--- config.mk ---
export PLATFORM = ihp-sg13g2
export DESIGN_NAME = run_sequencer
export DESIGN_NICKNAME = d
export VERILOG_FILES = /design/src/rtl/run_seq_pkg.sv /design/src/rtl/run_cycle_counter.sv /design/src/rtl/run_sequencer.sv
export SDC_FILE = /design/constraint.sdc
export NUM_CORES = 1
export LEC_CHECK = 0
export ABC_AREA = 0
export BUFFER_PORTS_ARGS = -buffer_cell sg13g2_buf_4
export CORE_MARGIN = 20
export CORE_UTILIZATION = 53
export CTS_BUF_LIST = sg13g2_buf_4
export DETAILED_ROUTE_END_ITERATION = 10
export GPL_ROUTABILITY_DRIVEN = 0
export PLACE_DENSITY_LB_ADDON = 0.25
export SLEW_MARGIN = 20
export SYNTH_ARGS = -nofsm -noshare
export SYNTH_HDL_FRONTEND = slang
export SYNTH_HIERARCHICAL = 1
export SYNTH_SLANG_ARGS = --single-unit
export TNS_END_PERCENT = 1
--- constraint.sdc ---
create_clock -name clk -period 1.66 [get_ports clk]
set_clock_uncertainty 0.05 [all_clocks]
set_input_delay 0.332 -clock clk [delete_from_list [all_inputs] [get_ports clk]]
set_output_delay 0.332 -clock clk [all_outputs]
set_load 0.01 [all_outputs]
--- src/rtl/run_seq_pkg.sv ---
// run_seq_pkg: shared definitions for the run sequencer.
//   - default widths and timeout for the run_sequencer parameters
//   - FSM state encoding, also exported on the fsm_state debug port
package run_seq_pkg;

  localparam int DEF_RUNS_W         = 4;
  localparam int DEF_CNT_W          = 16;
  localparam int DEF_TIMEOUT_CYCLES = 1000;

  typedef enum logic [2:0] {
    ST_IDLE   = 3'd0,
    ST_REQ    = 3'd1,
    ST_WAIT   = 3'd2,
    ST_GAP    = 3'd3,
    ST_FINISH = 3'd4,
    ST_FAULT  = 3'd5
  } state_t;

endpackage

--- src/rtl/run_cycle_counter.sv ---
// run_cycle_counter: clearable, enabled up-counter that sticks at all-ones.
// Ports:
//   clk    - rising-edge clock
//   reset  - asynchronous active-low reset, forces count to 0
//   clear  - synchronous clear to 0 (wins over enable)
//   enable - count up by one this cycle
//   count  - current value, saturates at all-ones
module run_cycle_counter #(
  parameter int CNT_W = 16
) (
  input  logic             clk,
  input  logic             reset,
  input  logic             clear,
  input  logic             enable,
  output logic [CNT_W-1:0] count
);

  always_ff @(posedge clk or negedge reset) begin
    if (!reset) begin
      count <= '0;
    end else if (clear) begin
      count <= '0;
    end else if (enable && (count != '1)) begin
      count <= count + CNT_W'(1);
    end
  end

endmodule

--- src/rtl/run_sequencer.sv ---
// run_sequencer: issues a batch of request pulses to a processor, one per
// run, and measures how many cycles each run takes to report done.
// Ports:
//   clk          - rising-edge clock
//   reset        - asynchronous active-low reset
//   start        - host request to begin a batch (ignored while busy)
//   num_runs     - runs in the batch, latched when start is accepted
//   dut_done     - processor completion flag (only observed in WAIT)
//   dut_req      - one-cycle request pulse to the processor
//   busy         - high in REQ, WAIT and GAP
//   run_idx      - index of the current / most recent run, from 0
//   cycles       - length of the most recently completed run
//   cycles_valid - one-cycle pulse when cycles updates
//   all_done     - batch completed, held until the next accepted start
//   timeout      - sticky: a run exceeded TIMEOUT_CYCLES
//   fsm_state    - debug view of the FSM state
//
// Processor handshake: dut_req is a single-cycle pulse (no ready). The run
// length is the number of cycles from the dut_req cycle to the cycle in
// which dut_done is seen high while in WAIT; dut_done is a level that is
// only sampled in WAIT, so a done held over GAP/REQ cannot end a new run
// early.
module run_sequencer
  import run_seq_pkg::*;
#(
  parameter int RUNS_W         = DEF_RUNS_W,
  parameter int CNT_W          = DEF_CNT_W,
  parameter int TIMEOUT_CYCLES = DEF_TIMEOUT_CYCLES
) (
  input  logic              clk,
  input  logic              reset,
  input  logic              start,
  input  logic [RUNS_W-1:0] num_runs,
  input  logic              dut_done,
  output logic              dut_req,
  output logic              busy,
  output logic [RUNS_W-1:0] run_idx,
  output logic [CNT_W-1:0]  cycles,
  output logic              cycles_valid,
  output logic              all_done,
  output logic              timeout,
  output state_t            fsm_state
);

  // The counter is cleared during REQ, so in the k-th WAIT cycle it holds
  // k-1. Reaching TIMEOUT_CYCLES therefore means the counter is about to
  // leave TIMEOUT_CYCLES-1 with no done seen.
  localparam logic [CNT_W-1:0] TIMEOUT_LAST = CNT_W'(TIMEOUT_CYCLES - 1);

  state_t              state;
  logic [RUNS_W-1:0]   runs_q;
  logic [CNT_W-1:0]    count;
  logic [CNT_W-1:0]    count_inc;
  logic                cnt_clear;
  logic                cnt_enable;
  logic                last_run;
  logic                wait_expired;

  assign fsm_state    = state;
  assign cnt_clear    = (state == ST_REQ);
  assign cnt_enable   = (state == ST_WAIT);
  // Run length includes the done cycle itself, hence count + 1 (saturating).
  assign count_inc    = (count == '1) ? count : count + CNT_W'(1);
  assign last_run     = (run_idx == (runs_q - RUNS_W'(1)));
  assign wait_expired = (count == TIMEOUT_LAST);

  run_cycle_counter #(
    .CNT_W (CNT_W)
  ) u_counter (
    .clk    (clk),
    .reset  (reset),
    .clear  (cnt_clear),
    .enable (cnt_enable),
    .count  (count)
  );

  always_ff @(posedge clk or negedge reset) begin
    if (!reset) begin
      state        <= ST_IDLE;
      runs_q       <= '0;
      dut_req      <= 1'b0;
      busy         <= 1'b0;
      run_idx      <= '0;
      cycles       <= '0;
      cycles_valid <= 1'b0;
      all_done     <= 1'b0;
      timeout      <= 1'b0;
    end else begin
      dut_req      <= 1'b0;
      cycles_valid <= 1'b0;
      case (state)
        ST_IDLE, ST_FINISH, ST_FAULT: begin
          if (start) begin
            runs_q  <= num_runs;
            run_idx <= '0;
            timeout <= 1'b0;
            if (num_runs != '0) begin
              state    <= ST_REQ;
              dut_req  <= 1'b1;
              busy     <= 1'b1;
              all_done <= 1'b0;
            end else begin
              // Empty batch completes immediately without touching the DUT.
              state    <= ST_FINISH;
              busy     <= 1'b0;
              all_done <= 1'b1;
            end
          end
        end
        ST_REQ: begin
          state <= ST_WAIT;
        end
        ST_WAIT: begin
          // Done beats the timeout when both land in the same cycle.
          if (dut_done) begin
            cycles       <= count_inc;
            cycles_valid <= 1'b1;
            if (last_run) begin
              state    <= ST_FINISH;
              busy     <= 1'b0;
              all_done <= 1'b1;
            end else begin
              state <= ST_GAP;
            end
          end else if (wait_expired) begin
            state   <= ST_FAULT;
            busy    <= 1'b0;
            timeout <= 1'b1;
          end
        end
        ST_GAP: begin
          run_idx <= run_idx + RUNS_W'(1);
          state   <= ST_REQ;
          dut_req <= 1'b1;
        end
        default: begin
          state <= ST_IDLE;
          busy  <= 1'b0;
        end
      endcase
    end
  end

endmodule

==> metrics.txt, run 1 <==
Setup TNS Final 0 ns; CTS root buffer buf_4; Total GRT Usage 6.94%; Detail Placement HPWL 6680 um; CP Depth 7; Worst Path Buf+Inv 2; cts repair resizes 0; maximum VDD drop 3.61 mV; share of cells above drive strength 1 15.3%; CTS buffer count 9; fin crit period 1.55 ns; critical path cell sequence inv_1 -> nor3_1 -> buf_1 -> nand2_1 -> nor3_1 -> and4_1 -> nor3_1; Synth Area per Inst 16.8 um2; Slew HR 80.1%; worst skew pair latency 0.23 ns; sequential area share after synthesis 50.2%; CP max-delay cell nor3_1; Final ANT Viol Nets 0; Core ar. 0.00849 mm2; max-fanout violation count 0; Routed WL per cell 24.5 um; CTS clk-pin slew, worst paths 0.05 ns; Die Area 0.0180 mm2; total inserted antenna cells 0; Slew Viols, Final 0; Worst R2R Setup Slack 0.11 ns; first-pass GRT wire length 14,000 um; fin nets 363; PD cells 640 mW/mm2; area leader, netlist dfrbpq_1; Die X 134 um; Max H-tree Level 3; CP Class reg2reg; drt pass-1 iters 4; CTS tree built; Detailed Route Iter0 Violations 113; Leakage 215 nW; Slew @ Worst Pin 0.499 ns; Hold Fails Final Rpt 0; status completed; type of origin of the critical path flop; Worst EP arrival 1.62 ns; Hold Buf Count CTS 0; Initial Util 55.2%; post-synth cell types 32; clock sinks 48; crit path capture type flop; vias per inst 6.41; syn_nets 287; Synth top area share 50.2%; IO Count 36; well tap count 0; largest net degree at the start of global routing 9; Worst Hold Class in2async; Max Fclk 646 MHz; unrepaired setup endpoints after global routing no; # setup viols final 0; row count 24; grt total ovfl 0; Final Worst Setup Slack 0.111 ns; vias in the first global route 2,318; Worst path top cell family by delay simple AND/OR/NAND/NOR gates; crit-path max FO 7; number of port buffers 35; R2R depth 7; Area Growth Syn to Fin 17.6%; worst slack, placed 0.156 ns; top cells by area, synth dfrbpq_1 50%, a21oi_1 7.2%, nor3_1 3.9%; Die Y 134 um; DRT Wirelength 8650 um; fin crit share 93.3%; overall power 3.53 mW; # Post-CTS Setup Buffers 0; Max clock buf depth 2; FILL cells 450; drc violations 0; Synth Cell Area 0.00469 mm2; critical path data required time 1.73 ns; Yosys reg bits 48; YS warnings 4; Max Cap Viol 0; ys flop type dfrbpq_1; initial antenna violation count 0; Syn Inst Count 279; Critical Path Most Common Cell nor3_1; Via Count 2,264; crit-path max cell delay 0.28 ns; Final Core Density 64.9%
==> flip-flops by register name, indices dropped and copies added, names as in the netlist <==
signal           flops
cycles              16
timeout              1
runs_q               4
dut_req              1
u_counter/count     16
cycles_valid         1
run_idx              4
all_done             1
busy                 1
fsm_state            3
==> logic make-up (layout without fill, tap and decap cells) <==
kind of cell / after synthesis / count (layout) / synth area share, %
multiplexers: 8 / 8 / 3.10
XOR/XNOR: 14 / 14 / 4.33
AND/OR/NAND/NOR: 112 / 112 / 23.3
AO/OA/AOI/OAI: 68 / 68 / 14.6
buffers and inverters: 29 / 103 / 4.57
flip-flops: 48 / 48 / 50.2
==> worst register-to-register path: cells and delay by family, from the launching register on <==
family	cells	stage delay, ns
AND/OR/NAND/NOR	5	0.86
buffers and inverters	2	0.30
flip-flops	1	0.23
==> Yosys cell counts, types with 5 or more instances <==
cell      instances
inv_1            20
nor2b_1           8
xnor2_1           9
nand4_1           8
nand2_1          12
nor3_1           20
xor2_1            5
nor4_1            5
and2_1            8
a21oi_1          37
mux2_1            8
o21ai_1          12
dfrbpq_1         48
a21o_1           12
and4_1            5
nor2_1           20
nand3_1           7
buf_1             5
==> placed cells by master, fill, tap and decap left out, drive strengths merged, types with 7 or more instances in the layout <==
master  synthesis  final
a21o           12     12
a21oi          38     38
and2            8      8
buf             8     82
dfrbpq         48     48
inv            21     21
mux2            8      8
nand2          12     12
nand3           7      7
nand4           8      8
nor2           20     20
nor2b           8      8
nor3           20     20
nor4            8      8
o21ai          12     12
xnor2           9      9
==> final timing paths <==
kind | end | startpoint
min in group clk | cycles[15]$_DFFE_PN0P_ | cycles[15]$_DFFE_PN0P_
max in group asynchronous | u_counter/count[0]$_DFFE_PN0P_ | reset
hold reg to reg | cycles[15]$_DFFE_PN0P_ | cycles[15]$_DFFE_PN0P_
setup reg to reg | u_counter/count[8]$_DFFE_PN0P_ | fsm_state[1]$_DFFE_PN0P_
setup / recovery | u_counter/count[8]$_DFFE_PN0P_ | fsm_state[1]$_DFFE_PN0P_
hold / removal | run_idx[0]$_DFFE_PN0P_ | reset
==> final cells by class <==
class	instances	area, um2	share of cell area, %
Sequential cell	48	2350	42.7
Multi-Input combinational cell	202	2120	38.5
Timing Repair Buffer	73	791	14.4
Clock buffer	9	131	2.37
Inverter	21	116	2.11
==> through the flow <==
step | area, um2 | hold slack (ns) | instances
2_1_floorplan | 4690 | 0.237 | 279
3_3_place_gp | 5380 | 0.232 | 344
3_5_place_dp | 5380 | 0.231 | 344
4_1_cts | 5510 | 0.233 | 353
5_1_grt | 5510 | 0.213 | 353
6_report | 5510 | 0.242 | 353
==> power by group <==
part	total, mW	switching (mW)	internal [mW]
sequential	2.06	0.137	1.92
clock	0.447	0.247	0.199
combinational	1.02	0.524	0.495
==> metal layers <==
metal   up-vias  routed length (um)  track usage [%]
Metal1     1181                   -                -
Metal2     1039                4540             17.3
Metal3       44                3910             11.2
Metal5        -                   0                0
Metal4        0                 198                0
(Power assumes the default switching activity.)
==> run 2: changes to the inputs <==
--- a/config.mk
+++ b/config.mk
@@ -5,10 +5,10 @@
 export SDC_FILE = /design/constraint.sdc
 export NUM_CORES = 1
 export LEC_CHECK = 0
-export ABC_AREA = 0
+export ABC_AREA = 1
 export BUFFER_PORTS_ARGS = -buffer_cell sg13g2_buf_4
 export CORE_MARGIN = 20
-export CORE_UTILIZATION = 53
+export CORE_UTILIZATION = 54
 export CTS_BUF_LIST = sg13g2_buf_4
 export DETAILED_ROUTE_END_ITERATION = 10
 export GPL_ROUTABILITY_DRIVEN = 0
==> constraint.sdc (replaced) <==
create_clock -name clk -period 1.25 [get_ports clk]
set_clock_uncertainty 0.05 [all_clocks]
set_input_delay 0.0625 -clock clk [delete_from_list [all_inputs] [get_ports clk]]
set_output_delay 0.0625 -clock clk [all_outputs]
set_load 0.01 [all_outputs]
==> metrics.txt, run 2 <==
number of port buffers 35 (unchanged); post-synth cell types 26 (was 32); YS warnings 4 (unchanged); PD cells 869 mW/mm2 (was 640 mW/mm2); crit path capture type flop (unchanged); hold path startpoint start; vias in the first global route 2,576 (was 2,318); DRT Wirelength 9200 um (was 8650 um); Slew HR 89.8% (was 80.1%); Slew @ Worst Pin 0.256 ns (was 0.499 ns); clock sinks 48 (unchanged); Syn Inst Count 343 (was 279); Yosys reg bits 48 (unchanged); vias per inst 5.52 (was 6.41); area leader, netlist dfrbpq_1 (unchanged); Synth Cell Area 0.00488 mm2 (was 0.00469 mm2); Worst EP arrival 1.62 ns (about the same); Power Internal 3.90 mW (was 2.62 mW); status complete, but fails checks (was completed); critical path data required time 1.31 ns (was 1.73 ns); max-fanout violation count 0 (unchanged); type of origin of the critical path flop (unchanged); largest net degree at the start of global routing 9 (unchanged); part of the power in registers 55.5% (was 58.4%); Max clock buf depth 2 (unchanged); maximum VDD drop 8.51 mV (was 3.61 mV); Total GRT Usage 7.30% (was 6.94%); Detail Placement HPWL 7360 um (was 6680 um); top cells by area, synth dfrbpq_1 48%, nor2_1 9.5%, nand2_1 8.5% (was dfrbpq_1 50%, a21oi_1 7.2%, nor3_1 3.9%); CTS root buffer buf_4 (unchanged); most frequent cells in the layout 66 x buf_1, 63 x nor2_1, 56 x nand2_1, 49 x buf_4, 48 x dfrbpq_1 (was 48 x dfrbpq_1, 44 x buf_4, 37 x a21oi_1, 34 x buf_1); total inserted antenna cells 0 (unchanged); CP Class reg2reg (unchanged); worst skew pair latency 0.23 ns (about the same); RR Startpoint u_counter/count[1]$_DFFE_PN0P_ (was fsm_state[1]$_DFFE_PN0P_); Max Cap Viol 0 (unchanged); Final Non-Filler Cells 460 (was 353); Via Count 2,538 (was 2,264); Synth Area per Inst 14.2 um2 (was 16.8 um2); Routed WL per cell 20.0 um (was 24.5 um); syn_nets 351 (was 287); drc violations 0 (unchanged); IO Count 36 (unchanged); Synth top area share 48.2% (was 50.2%); CTS tree built (unchanged); placed cells 441 (was 344); R2R depth 11 (was 7); Die Area 0.0182 mm2 (was 0.0180 mm2); combinational group share of total power 33.7% (was 28.9%); Detailed Route Iter0 Violations 124 (was 113); Worst Hold Class in2reg (was in2async); row count 24 (unchanged); count leader, synth nor2_1 (was dfrbpq_1); Initial Util 56.9% (was 55.2%); Max H-tree Level 3 (unchanged); Area Growth Syn to Fin 26.0% (was 17.6%); grt total ovfl 0 (unchanged); Critical R2R Capture u_counter/count[6]$_DFFE_PN0P_ (was u_counter/count[8]$_DFFE_PN0P_); sequential area share after synthesis 48.2% (was 50.2%); CTS clk-pin slew, worst paths 0.05 ns (about the same); number of cells on the worst hold path 4; initial antenna violation count 0 (unchanged); ys flop type dfrbpq_1 (unchanged); Max Fclk 641 MHz (was 646 MHz); Clk pwr share 10.8% (was 12.7%); Die X 135 um (was 134 um); crit-path max FO 8 (was 7); fin nets 470 (was 363); # setup viols final 33 (was 0); first-pass GRT wire length 15,100 um (was 14,000 um); worst slack, placed -0.245 ns (was 0.156 ns); Worst R2R Setup Slack -0.31 ns (was 0.11 ns); Leakage 190 nW (was 215 nW); Final Worst Setup Slack -0.311 ns (was 0.111 ns); most common cell after layout, fill and taps aside buf_1 (was dfrbpq_1); Final ANT Viol Nets 0 (unchanged); Worst Hold End all_done$_DFFE_PN0P_; sw power 1.44 mW (was 0.909 mW); fin crit share 125% (was 93.3%); failing checks setup timing; Slew Viols, Final 0 (unchanged); registers with the most flip-flops cycles: 16 flops, u_counter/count: 16 flops (unchanged); most common library cells after synthesis 64 x nor2_1, 57 x nand2_1, 48 x dfrbpq_1 (was 48 x dfrbpq_1, 37 x a21oi_1, 20 x inv_1, 20 x nor2_1, 20 x nor3_1); fin crit period 1.56 ns (was 1.55 ns); switching share of power 26.9% (was 25.8%); Core ar. 0.00858 mm2 (was 0.00849 mm2); drt pass-1 iters 4 (unchanged); well tap count 0 (unchanged); share of cells above drive strength 1 17.2% (was 15.3%); Hold Fails Final Rpt 0 (unchanged); Die Y 135 um (was 134 um); unrepaired setup endpoints after global routing yes (was no); CTS buffer count 9 (unchanged)
[run 2: kinds of logic after synthesis]
| kind of cell | Yosys count | synth area share (%) |
|---|---|---|
| AND/OR/NAND/NOR | 193 | 32.7 |
| buffers and inverters | 50 | 6.40 |
| flip-flops | 48 | 48.2 |
| AO/OA/AOI/OAI | 39 | 8.59 |
| XOR/XNOR | 10 | 2.98 |
| multiplexers | 3 | 1.12 |
[run 2: how the worst max path moves through the flow]
| stage | to | slack [ns] | cells after the start | start |
|---|---|---|---|---|
| 2_1_floorplan | u_counter/count[14]$_DFFE_PN0P_ | -0.43 | 12 | u_counter/count[0]$_DFFE_PN0P_ |
| 3_3_place_gp | u_counter/count[8]$_DFFE_PN0P_ | -0.14 | 12 | u_counter/count[0]$_DFFE_PN0P_ |
| 3_5_place_dp | u_counter/count[6]$_DFFE_PN0P_ | -0.24 | 11 | u_counter/count[1]$_DFFE_PN0P_ |
| 4_1_cts | u_counter/count[6]$_DFFE_PN0P_ | -0.27 | 11 | u_counter/count[1]$_DFFE_PN0P_ |
| 5_1_grt | u_counter/count[9]$_DFFE_PN0P_ | -0.48 | 12 | u_counter/count[0]$_DFFE_PN0P_ |
| 6_report | u_counter/count[6]$_DFFE_PN0P_ | -0.31 | 11 | u_counter/count[1]$_DFFE_PN0P_ |
[run 2: repair_timing]
item | in CTS | in global routing
setup buffers | 3 | 2
hold buffers | 5 | 0
endpoints found under the hold margin | 8 | 0
gates resized for setup | 1 | 3
setup endpoints to repair | 34 | 37
pin swaps | 1 | 2
[run 2: layer usage]
metal   global-route usage (%)  up-vias  wire [um]
Metal1                       -     1384          -
Metal2                    19.2     1102       5190
Metal3                    10.9       52       3800
Metal4                  0.0787        0        209
Metal5                       0        -          0
[run 2: metrics by stage]
stage               utilization, %  area (um2)  hold WS [ns]  total power, mW  setup TNS (ns)
global placement              68.5        5880         0.204             4.71           -3.69
detailed placement            68.5        5880         0.210             4.79           -5.53
finish                        71.6        6150        0.0275             5.34           -7.00
CTS                           71.4        6120        0.0219             5.36           -6.17
global route                  71.6        6150        0.0282             5.65          -12.30
floorplan                        -        4880         0.110             3.91           -9.18
[run 2: worst max-delay path: stages (launching register included)]
cell	delay (ns)
dfrbpq_1	0.20
nand2_2	0.06
nor3_2	0.09
nand4_1	0.16
nor3_2	0.12
nand4_1	0.17
nor3_2	0.13
nand3_1	0.12
nand2_2	0.08
buf_4	0.12
nand3_1	0.08
nand2_1	0.06
[run 2: layout make-up]
type                       instances  area (um2)
clock buffer                       9         131
fill                             408        2430
inverter                          42         229
multi-input combinational        245        2230
sequential                        48        2350
timing repair buffer             116        1200
[run 2: power by group through the flow]
stage	Combinational, mW	Sequential (mW)	Clock [mW]
global route	2.01	3.00	0.641
global placement	1.74	2.98	0
CTS	1.81	2.97	0.585
finish	1.80	2.97	0.575
detailed placement	1.79	2.99	0
floorplan	0.875	3.04	0
